## config.mk

```make
export PLATFORM = asap7
export DESIGN_NAME = sdvig_ctrl_flat
export DESIGN_NICKNAME = d
export VERILOG_FILES = /design/src/rtl/sdvig_ctrl_if.sv /design/src/rtl/sdvig_ctrl.sv /design/src/flat_wrapper.sv
export SDC_FILE = /design/constraint.sdc
export NUM_CORES = 1
export LEC_CHECK = 0
export BUFFER_PORTS_ARGS = -buffer_cell BUFx4_ASAP7_75t_R
export CAP_MARGIN = 25
export CORE_ASPECT_RATIO = 1.4
export CORE_MARGIN = 1.2
export CORE_UTILIZATION = 30
export CORNER = BC
export DETAILED_ROUTE_END_ITERATION = 6
export PLACE_DENSITY = 0.46
export RECOVER_POWER = 50
export SYNTH_ARGS = -nofsm -noshare
export SYNTH_HDL_FRONTEND = slang
export SYNTH_SLANG_ARGS = --single-unit
```

## constraint.sdc

```tcl
# times in ps, capacitances in fF
create_clock -name clk -period 390 [get_ports clk]
set_clock_uncertainty 15 [all_clocks]
set_input_delay 78 -clock clk [delete_from_list [all_inputs] [get_ports clk]]
set_output_delay 78 -clock clk [all_outputs]
set_load 1 [all_outputs]
```

## src/rtl/sdvig_ctrl_if.sv

```systemverilog
// Board-side signal bundle for sdvig_ctrl: raw active-low buttons, shift-in switches, LED outputs.
interface sdvig_ctrl_if #(
  parameter int WIDTH = 8
);
  logic             w_button2;
  logic             w_button3;
  logic             w_button_mode;
  logic             switch0;
  logic             switch1;
  logic [WIDTH-1:0] diod;
  logic [1:0]       mode;
  logic             tick;

  modport master (
    output w_button2, w_button3, w_button_mode, switch0, switch1,
    input  diod, mode, tick
  );

  modport slave (
    input  w_button2, w_button3, w_button_mode, switch0, switch1,
    output diod, mode, tick
  );
endinterface

```

## src/rtl/sdvig_ctrl.sv

```systemverilog
// LED shift-register controller: manual button shifts, prescaled auto-shift and bounce sequencing.
// Optional macro SDVIG_CTRL_ROTATE_EN makes tick-driven shifts rotate instead of using the switches.
//
// state  | meaning
// MANUAL | buttons only, prescaler held at 0
// AUTO_L | each tick shifts left
// AUTO_R | each tick shifts right
// BOUNCE | each tick shifts in dir; dir flips every WIDTH-1 ticks
module sdvig_ctrl #(
  parameter int WIDTH = 8,
  parameter int DIV   = 50000000
) (
  input logic         clk,
  input logic         reset,
  sdvig_ctrl_if.slave bus
);
  localparam int CW = (DIV > 1) ? $clog2(DIV) : 1;
  localparam int SW = $clog2(WIDTH);
  localparam logic [CW-1:0] CNT_LAST  = CW'(DIV - 1);
  localparam logic [SW-1:0] STEP_WRAP = SW'(WIDTH - 2);

  typedef enum logic [1:0] {
    MANUAL = 2'd0,
    AUTO_L = 2'd1,
    AUTO_R = 2'd2,
    BOUNCE = 2'd3
  } mode_t;

  mode_t            r_mode, w_mode_nxt;
  logic [2:0]       r_s1, r_s2, r_press;  // bit 0 button2, bit 1 button3, bit 2 mode
  logic [WIDTH-1:0] r_diod;
  logic [CW-1:0]    r_cnt, w_cnt_nxt;
  logic             r_tick, w_tick_nxt;
  logic             r_dir_r;
  logic [SW-1:0]    r_step;
  logic             w_shl, w_shr, w_tick_shift;
  logic             w_in_l, w_in_r;

  always_ff @(posedge clk) begin
    if (!reset) begin
      r_s1    <= '0;
      r_s2    <= '0;
      r_press <= '0;
    end else begin
      r_s1    <= ~{bus.w_button_mode, bus.w_button3, bus.w_button2};
      r_s2    <= r_s1;
      r_press <= r_s1 & ~r_s2;
    end
  end

  always_ff @(posedge clk) begin
    if (!reset) r_mode <= MANUAL;
    else        r_mode <= w_mode_nxt;
  end

  always_comb begin
    w_mode_nxt = r_mode;
    if (r_press[2]) w_mode_nxt = mode_t'(r_mode + 2'd1);
  end

  // One register update per cycle: mode press > left button > right button > tick.
  always_comb begin
    w_shl        = 1'b0;
    w_shr        = 1'b0;
    w_tick_shift = 1'b0;
    if (!r_press[2]) begin
      if (r_press[1]) begin
        w_shl = 1'b1;
      end else if (r_press[0]) begin
        w_shr = 1'b1;
      end else if (r_tick) begin
        w_tick_shift = 1'b1;
        case (r_mode)
          AUTO_L:  w_shl = 1'b1;
          AUTO_R:  w_shr = 1'b1;
          BOUNCE:  begin
            w_shl = ~r_dir_r;
            w_shr = r_dir_r;
          end
          default: w_tick_shift = 1'b0;
        endcase
      end
    end
  end

`ifdef SDVIG_CTRL_ROTATE_EN
  assign w_in_l = w_tick_shift ? r_diod[WIDTH-1] : bus.switch0;
  assign w_in_r = w_tick_shift ? r_diod[0] : bus.switch1;
`else
  assign w_in_l = bus.switch0;
  assign w_in_r = bus.switch1;
`endif

  always_comb begin
    w_cnt_nxt = '0;
    if (!r_press[2] && r_mode != MANUAL && r_cnt != CNT_LAST) w_cnt_nxt = r_cnt + CW'(1);
  end

  assign w_tick_nxt = (w_mode_nxt != MANUAL) && (w_cnt_nxt == CNT_LAST);

  always_ff @(posedge clk) begin
    if (!reset) begin
      r_diod  <= '0;
      r_cnt   <= '0;
      r_tick  <= 1'b0;
      r_dir_r <= 1'b0;
      r_step  <= '0;
    end else begin
      r_cnt  <= w_cnt_nxt;
      r_tick <= w_tick_nxt;
      if (w_shl)      r_diod <= {r_diod[WIDTH-2:0], w_in_l};
      else if (w_shr) r_diod <= {w_in_r, r_diod[WIDTH-1:1]};
      if (r_press[2] && w_mode_nxt == BOUNCE) begin
        r_dir_r <= 1'b0;
        r_step  <= '0;
      end else if (w_tick_shift && r_mode == BOUNCE) begin
        if (r_step == STEP_WRAP) begin
          r_step  <= '0;
          r_dir_r <= ~r_dir_r;
        end else begin
          r_step <= r_step + SW'(1);
        end
      end
    end
  end

  assign bus.diod = r_diod;
  assign bus.mode = r_mode;
  assign bus.tick = r_tick;
endmodule

```

## src/flat_wrapper.sv

```systemverilog
// flat-port wrapper written by rule: the top's interface ports become plain ports
module sdvig_ctrl_flat 
#(
  parameter int WIDTH = 8,
  parameter int DIV   = 50000000
)
  (clk, reset, bus_w_button2, bus_w_button3, bus_w_button_mode, bus_switch0, bus_switch1, bus_diod, bus_mode, bus_tick);
  sdvig_ctrl_if #(.WIDTH(WIDTH)) bus_i ();
  input logic clk;
  input logic reset;
  input wire logic [$bits(bus_i.w_button2)-1:0] bus_w_button2;
  input wire logic [$bits(bus_i.w_button3)-1:0] bus_w_button3;
  input wire logic [$bits(bus_i.w_button_mode)-1:0] bus_w_button_mode;
  input wire logic [$bits(bus_i.switch0)-1:0] bus_switch0;
  input wire logic [$bits(bus_i.switch1)-1:0] bus_switch1;
  output wire logic [$bits(bus_i.diod)-1:0] bus_diod;
  output wire logic [$bits(bus_i.mode)-1:0] bus_mode;
  output wire logic [$bits(bus_i.tick)-1:0] bus_tick;
  assign bus_i.w_button2 = bus_w_button2;
  assign bus_i.w_button3 = bus_w_button3;
  assign bus_i.w_button_mode = bus_w_button_mode;
  assign bus_i.switch0 = bus_switch0;
  assign bus_i.switch1 = bus_switch1;
  assign bus_diod = bus_i.diod;
  assign bus_mode = bus_i.mode;
  assign bus_tick = bus_i.tick;
  sdvig_ctrl #(.WIDTH(WIDTH), .DIV(DIV)) u_core (.clk(clk), .reset(reset), .bus(bus_i));
endmodule
```

==> flow_summary.ini, run 1 <==
[outcome]
status = finished, final reports clean

[synthesis]
yosysTopAreaCell = DFFHQNx1
synth_most_common_cell = DFFHQNx1
synth-compound-area-share = 0.128
yosysWarnings = 1
ys.flop_type = DFFHQNx1
syn_inst = 262
synth_seq_area_share = 0.428
synthTopCellsByArea = DFFHQNx1, AND3x1, NAND2x1
synth.top_cell.area_share = 0.428
yosys.area_share.adder = 0
synth.net_count = 269
synth_xor_area_frac = 0.0564
synth_comb_area_leader = simple AND/OR/NAND/NOR gates
synthSimpleGateAreaFrac = 0.323
ys_ff_latch = 50
avgSynthCellArea_um2 = 0.130
synthArstFlopShare = 0
synth_common_cells = DFFHQNx1, INVx1, AND3x1
synth_cell_types = 27
synthesis.area_um2 = 34.1

[detailed_routing]
drc = 0
via_count = 2078
wl_um = 565
wl_per_cell_um = 1.53
drt_iter0_drc = 25
drtPass1Iterations = 4
vias_per_cell = 5.63
ant_nets = 0

[sta]
maxSlewViolCount = 0
tns_ps = 0
hold_viol = 0
finalCritPeriodShare = 0.794
rsz0062_at_grt = false
finalSetupViolations = 0
slew_headroom = 0.689
fmaxAchievable_mhz = 3230
worstMarginPinSlew_ps = 99.7
period_needed_ps = 310
whs_ps = 18.9

[global_routing]
overflow = 0
grt_start_max_net_pins = 28
grt_pass1_vias = 1994
grt_pass1_wl_um = 919
grt_usage = 0.0411

[floorplanning]
coreArea_um2 = 111
pin_count = 18
dieHeight_um = 15.0
die_area_um2 = 171
start_util = 0.306
die_x_um = 11.4
rows = 46

[cts]
cts_tree = built
post_cts_resized = 0
clockBufferDepth = 2
numClockSinks = 50
cts.htree.levels = 2
clkLatencyLatePin_ps = 45
cts_setup_buffers = 0
numCtsBuffers = 5
cts-root-buf = BUFx4
clk_pin_slew_ps = 22
cts_hold_buffers = 0

[power_and_ir_drop]
power_density_nw_per_um2 = 8520
p_leak_nw = 22.7
worst_ir_drop_vdd_v = 0.00227

[layout]
drive_gt1_frac = 0.307
fin_cells = 369
antenna_cells = 0
fill_cells = 555
area_growth_pct = 12.7
final_cell_area_um2 = 38.4
fin_nets = 283

[worst_setup_path]
crit_type = flip-flop to flip-flop
cp-start-kind = flip-flop
crit_fanout = 9
cp-end-kind = flip-flop
arrival_ps = 331
crit_required_ps = 411

[job]
maxCapViolCount = 0

[min_path]
hold_path_class = flip-flop to flip-flop

[place]
dpl.hpwl_um = 427
gp_congestion = 0.498
placedCellCount = 361
numPortBuffers = 17
placed_cell_area_um2 = 37.7
layer usage:
layer	part of all wire	vias up	routed length [µm]	GRT usage
M7	0	-	0	0
M6	0	0	0	0
M5	0.027	0	15	0.0146
M4	0.032	13	18	0.0123
M3	0.53	44	300	0.0900
M2	0.41	1116	230	0.0814
M1	-	905	-	-
power breakdown:
| part | leakage, nW | internal, mW | switching (mW) |
|---|---|---|---|
| Combinational | 14.0 | 0.0131 | 0.0110 |
| Clock | 0.565 | 0.0399 | 0.0641 |
| Sequential | 8.21 | 0.196 | 0.00325 |
| Total | 22.7 | 0.249 | 0.0783 |
sequential cells by signal, indices dropped and copies added, names as in the netlist:
| name | cells |
|---|---|
| u_core.r_s2 | 3 |
| u_core.r_s1 | 3 |
| u_core.r_press | 3 |
| u_core.bus.tick | 1 |
| u_core.r_step | 3 |
| u_core.bus.mode | 2 |
| u_core.bus.diod | 8 |
| u_core.r_dir_r | 1 |
| u_core.r_cnt | 26 |
cells by family (layout without fill, tap and decap cells):
| family | after synthesis | count (layout) |
|---|---|---|
| compound gates | 39 | 39 |
| xor+xnor | 12 | 12 |
| buf+inv | 42 | 57 |
| flops | 50 | 50 |
| simple gates | 119 | 119 |
layout by cell type (no fill, tap or decap), types with 2 or more instances in the layout:
cell and count:
AND2x2 17, OR3x1 16, AO21x1 4, INVx3 2, OR4x1 8, INVx1 32, AND2x4 2, XNOR2x2 4
AND3x1 29, XOR2x2 8, OAI21x1 10, OR2x2 6, AOI21x1 2, OA21x2 11, NOR2x1 13, NAND2x1 20
OA211x2 10, OR5x1 3, AND4x1 2, DFFHQNx1 50, BUFx4 21
worst max-delay path: stages, from the launching register on:
cell and delay (ps):
DFFHQNx1 53, OR5x1 45, OR4x1 49, OR4x1 42, OR3x1 27, XOR2x2 26, AND2x4 14, AND5x2 27
worst paths after layout:
check                                     start           endpoint  slack, ps  cells past startpoint
worst min-delay path             u_core.r_s2[1]  u_core.r_press[1]         19                      1
worst min register to register   u_core.r_s2[1]  u_core.r_press[1]         19                      1
worst max-delay path            u_core.r_cnt[0]    u_core.bus.tick         80                      7
worst max register to register  u_core.r_cnt[0]    u_core.bus.tick         80                      7
final cells by class:
class	instances	area, µm²	share of cell area
multi-input cells	170	17.3	0.450
well taps	92	2.68	0.0698
flip-flops and latches	50	14.6	0.379
repair buffers	17	1.71	0.0444
clock inverters	2	0.146	0.00379
inverters	32	1.40	0.0364
clock buffers	6	0.627	0.0163
through the flow:
| stage | utilization | power, mW | setup WS (ps) |
|---|---|---|---|
| 3_3_place_gp | 0.339 | 0.232 | 80.5 |
| 3_5_place_dp | 0.339 | 0.232 | 78.9 |
| 6_report | 0.345 | 0.327 | 80.5 |
| 5_1_grt | 0.345 | 0.337 | 73.4 |
| 2_1_floorplan | - | 0.225 | 96.9 |
| 4_1_cts | 0.345 | 0.332 | 82.2 |
(Power assumes the default switching activity.)
==> run 2: changes to the inputs <==
--- a/config.mk
+++ b/config.mk
@@ -12,7 +12,7 @@
 export CORE_UTILIZATION = 30
 export CORNER = BC
 export DETAILED_ROUTE_END_ITERATION = 6
-export PLACE_DENSITY = 0.46
+export PLACE_DENSITY = 0.47
 export RECOVER_POWER = 50
 export SYNTH_ARGS = -nofsm -noshare
 export SYNTH_HDL_FRONTEND = slang
==> constraint.sdc (replaced) <==
# times in ps, capacitances in fF
create_clock -name clk -period 265 [get_ports clk]
set_clock_uncertainty 15 [all_clocks]
set_input_delay 53 -clock clk [delete_from_list [all_inputs] [get_ports clk]]
set_output_delay 53 -clock clk [all_outputs]
set_load 1 [all_outputs]
==> flow_summary.ini, run 2 (synthesis results as in run 1) <==
[detailed_routing]
via_count = 2200
drt_iter0_drc = 33
drc = 0
ant_nets = 0
drtPass1Iterations = 2
wl_um = 592
vias_per_cell = 5.46
wl_per_cell_um = 1.47

[worst_setup_path]
cp_common_cell = OR3x1
arrival_ps = 287
cp-end-kind = flip-flop
critPathBufInv = 1
cp-start-kind = flip-flop
worst_path_max_delay_cell = DFFHQNx1
crit_fanout = 5
cp_top_family = simple AND/OR/NAND/NOR gates
crit_chain = OR5x1 -> OR4x1 -> BUFx3 -> OR3x1 -> OR3x1 -> OAI21x1 -> AND4x1 -> AND5x2
crit_required_ps = 286
crit_path_max_incr_delay_ps = 40
crit_type = flip-flop to flip-flop

[job]
maxCapViolCount = 0

[layout]
fin_nets = 317
area_growth_pct = 22.6
top_register = u_core.r_cnt
final_common_cell = DFFHQNx1
largest_reg_flops = 26
mostFrequentLayoutCells = DFFHQNx1, INVx1, BUFx3, AND3x1, BUFx4
drive_gt1_frac = 0.386
antenna_cells = 0
fin_cells = 403

[sta]
fin_ws_ps = -0.337
fmaxAchievable_mhz = 3770
slew_headroom = 0.731
finalSetupViolations = 1
period_needed_ps = 265
worstMarginPinSlew_ps = 86.2
finalCritPeriodShare = 1.00
hold_viol = 0
rsz0062_at_grt = true
whs_ps = 11.9
maxSlewViolCount = 0

[cts]
cts.htree.levels = 2
numCtsBuffers = 5
clockBufferDepth = 2
numClockSinks = 50
cts_tree = built
cts_hold_buffers = 0
cts-root-buf = BUFx4
clkLatencyLatePin_ps = 44
post_cts_resized = 0
clk_pin_slew_ps = 21

[power_and_ir_drop]
power_density_nw_per_um2 = 12700
p_seq_frac = 0.553
internal_power_uw = 412
pwr-share-comb = 0.073
clock_power_share = 0.375
p_leak_nw = 28.2
netSwitchingFraction = 0.222
p_switching_uw = 118
worst_ir_drop_vdd_v = 0.00338

[place]
dpl.hpwl_um = 455
numPortBuffers = 17
placedCellCount = 391
gp_congestion = 0.509

[floorplanning]
dieHeight_um = 15.0
coreArea_um2 = 111
rows = 46
pin_count = 18
start_util = 0.306
die_x_um = 11.4
die_area_um2 = 171

[global_routing]
grt_usage = 0.0428
grt_start_max_net_pins = 28
top_usage_layer = M3
m2_usage = 0.0841
grt_pass1_vias = 2146
gr-usage-m3 = 0.0951
overflow = 0
use_m4 = 0.0125
grt_pass1_wl_um = 969

[min_path]
hold_path_class = input port to flip-flop

[outcome]
violations = negative setup slack
status = complete, but fails checks
## run 2: worst register-to-register path, delay by kind of cell, from the launching register on
family / cells / stage delay [ps]
simple gates: 6 / 178
flops: 1 / 40
buf+inv: 1 / 19
compound gates: 1 / 6
## run 2: area by class of cell
cell class,instances,area [µm²]
fill,548,69.5
tap,92,2.68
multi-input combinational,171,17.4
timing repair buffer,50,4.65
clock buffer,7,1.02
sequential,50,14.6
inverter,32,1.40
clock inverter,1,0.0729
## run 2: per-layer routing
layer  routed length (µm)  part of all wire  vias to the layer above
M3                    316              0.53                       48
M5                     15             0.025                        0
M7                      0                 0                        -
M1                      -                 -                      974
M2                    239              0.40                     1165
M4                     22             0.037                       13
M6                      0                 0                        0
## run 2: metrics by stage
stage | total power, mW | setup WS (ps) | util | cell area (µm²) | setup TNS [ps]
after floorplan | 0.332 | -25.9 | - | 34.2 | -28.7
after global placement | 0.343 | -4.70 | 0.363 | 40.4 | -4.94
after detailed placement | 0.343 | -6.56 | 0.363 | 40.4 | -8.99
after CTS | 0.535 | 0.526 | 0.374 | 41.7 | 0
after global routing | 0.545 | -4.89 | 0.375 | 41.8 | -4.91
final | 0.530 | -0.337 | 0.375 | 41.8 | -0.337
## run 2: repair_timing
action,4_1_cts,5_1_grt
setup buffers,2,1
endpoints found under the setup margin,1,12
gates cloned,0,1
pin swaps,1,0
## run 2: power by group through the flow
stage               registers [mW]  logic, mW  clock network (mW)
floorplan                    0.304     0.0284                   0
global placement             0.305     0.0386                   0
detailed placement           0.305     0.0385                   0
CTS                          0.293     0.0387               0.203
global route                 0.293     0.0409               0.211
finish                       0.293     0.0386               0.199
## run 2: path summary, 6_finish.rpt
| kind | startpoint | endpoint | slack, ps | cells after the start |
|---|---|---|---|---|
| setup reg to reg | u_core.r_cnt[3] | u_core.bus.tick | -0.3 | 8 |
| hold / removal | bus_w_button3 | u_core.r_s1[1] | 12 | 3 |
| setup / recovery | u_core.r_cnt[3] | u_core.bus.tick | -0.3 | 8 |
| hold reg to reg | u_core.r_s2[2] | u_core.r_press[2] | 19 | 1 |
==> run 3: changes to the inputs <==
--- a/config.mk
+++ b/config.mk
@@ -9,10 +9,10 @@
 export CAP_MARGIN = 25
 export CORE_ASPECT_RATIO = 1.4
 export CORE_MARGIN = 1.2
-export CORE_UTILIZATION = 30
+export CORE_UTILIZATION = 50
 export CORNER = BC
 export DETAILED_ROUTE_END_ITERATION = 6
-export PLACE_DENSITY = 0.47
+export PLACE_DENSITY = 0.71
 export RECOVER_POWER = 50
 export SYNTH_ARGS = -nofsm -noshare
 export SYNTH_HDL_FRONTEND = slang
==> flow_summary.ini, run 3 (synthesis results as in run 1) <==
[power_and_ir_drop]
p_leak_nw = 28.9
power_density_nw_per_um2 = 13400
total_power_uw = 560
worst_ir_drop_vdd_v = 0.00563

[floorplanning]
die_area_um2 = 114
die_x_um = 9.38
coreArea_um2 = 65.3
start_util = 0.522
rows = 35
pin_count = 18
dieHeight_um = 12.2

[detailed_routing]
drtPass1Iterations = 2
drt_iter0_drc = 43
via_count = 2274
route.m4.wl_um = 20
m3_length_um = 309
drc = 0
vias_per_cell = 5.95
wl_per_cell_um = 1.47
drt-m2-wl_um = 215
routed.top_layer = M5
wl_um = 560
ant_nets = 0

[layout]
largest_reg_flops = 26
final_common_cell = DFFHQNx1
fin_nets = 318
antenna_cells = 0
area_growth_pct = 22.2
top_register = u_core.r_cnt
drive_gt1_frac = 0.388
final_cell_area_um2 = 41.7
mostFrequentLayoutCells = DFFHQNx1, INVx1, BUFx3, AND3x1, NAND2x1

[global_routing]
grt_start_max_net_pins = 28
grt_pass1_vias = 2296
grt_pass1_wl_um = 954
grt_usage = 0.0636
overflow = 0

[sta]
fmaxAchievable_mhz = 3630
tns_ps = -10.4
maxSlewViolCount = 0
rsz0062_at_grt = true
worstMarginPinSlew_ps = 89.5
finalCritPeriodShare = 1.04
fin_ws_ps = -10.4
period_needed_ps = 275
finalSetupViolations = 1
slew_headroom = 0.720
hold_viol = 0

[worst_setup_path]
arrival_ps = 294
worst_path_max_delay_cell = DFFHQNx1
cp_common_cell = OR4x1
crit_fanout = 9
cp-end-kind = flip-flop
crit_chain = OR5x1 -> OR4x1 -> BUFx6f -> OR4x1 -> OR3x1 -> XOR2x2 -> AND2x4 -> AND5x2
crit_type = flip-flop to flip-flop
crit_path_max_incr_delay_ps = 43
reg2reg_depth = 8
cp-start-kind = flip-flop
crit_required_ps = 284

[place]
placed_cell_area_um2 = 39.9
dp_slack_ps = -15.3
gp_congestion = 0.548
dpl.hpwl_um = 424
numPortBuffers = 17

[min_path]
whs_path_depth = 3
hold_path_class = input port to flip-flop

[cts]
clkLatencyLatePin_ps = 43
numClockSinks = 50
cts.htree.levels = 2
numCtsBuffers = 5
cts_tree = built
cts_hold_buffers = 0
clockBufferDepth = 2
clk_pin_slew_ps = 35
cts-root-buf = BUFx2

[outcome]
status = complete, but fails checks
violations = negative setup slack

[job]
maxCapViolCount = 0
-- run 3: cell types whose count changed in the layout (fill, tap and decap cells not counted), sizes merged --
cell,before,now
BUF,57,59
AND2,20,19
-- run 3: per-stage QoR --
step | hold WS (ps) | instances | utilization
2_1_floorplan | 18.1 | 262 | -
3_3_place_gp | 18.6 | 370 | 0.612
3_5_place_dp | 19.5 | 370 | 0.612
4_1_cts | 10.8 | 380 | 0.634
5_1_grt | 8.71 | 382 | 0.638
6_report | 12.5 | 382 | 0.638
-- run 3: path summary, 6_finish.rpt --
check | from | to | slack, ps
hold / removal | bus_w_button3 | u_core.r_s1[1] | 13
hold reg to reg | u_core.r_s2[0] | u_core.r_press[0] | 19
setup reg to reg | u_core.r_cnt[4] | u_core.bus.tick | -10
setup / recovery | u_core.r_cnt[4] | u_core.bus.tick | -10
-- run 3: what timing repair did --
item,4_1_cts,5_1_grt
setup buffers,2,2
pin swaps,2,1
gates resized for setup,0,2
endpoints found under the setup margin,17,17
-- run 3: worst max-delay path: cells and delay by family, from the launching register on --
family                    cells  cell delay (ps)
and+or+nand+nor               6              163
DFF                           1               43
buffers and inverters         1               16
xor gates and xnor gates      1               26
-- run 3: routing by layer --
metal / track usage / up-vias
M7: 0 / -
M6: 0 / 0
M5: 0.0193 / 0
M4: 0.0182 / 13
M3: 0.146 / 56
M2: 0.121 / 1230
M1: - / 975
-- run 3: final cells by class --
type,instances,area (µm²)
clock buffers,7,1.24
clock inverters,1,0.0729
fillers,380,23.6
inverters,32,1.40
multi-input cells,170,17.3
flip-flops and latches,50,14.6
well taps,70,2.04
repair buffers,52,5.03
-- run 3: power by group --
group / total (mW) / internal (mW) / switching (mW) / leakage [nW]
sequential: 0.294 / 0.289 / 0.00455 / 8.26
combinational: 0.0394 / 0.0223 / 0.0171 / 19.5
clock: 0.227 / 0.129 / 0.0977 / 1.18
total: 0.560 / 0.440 / 0.119 / 28.9
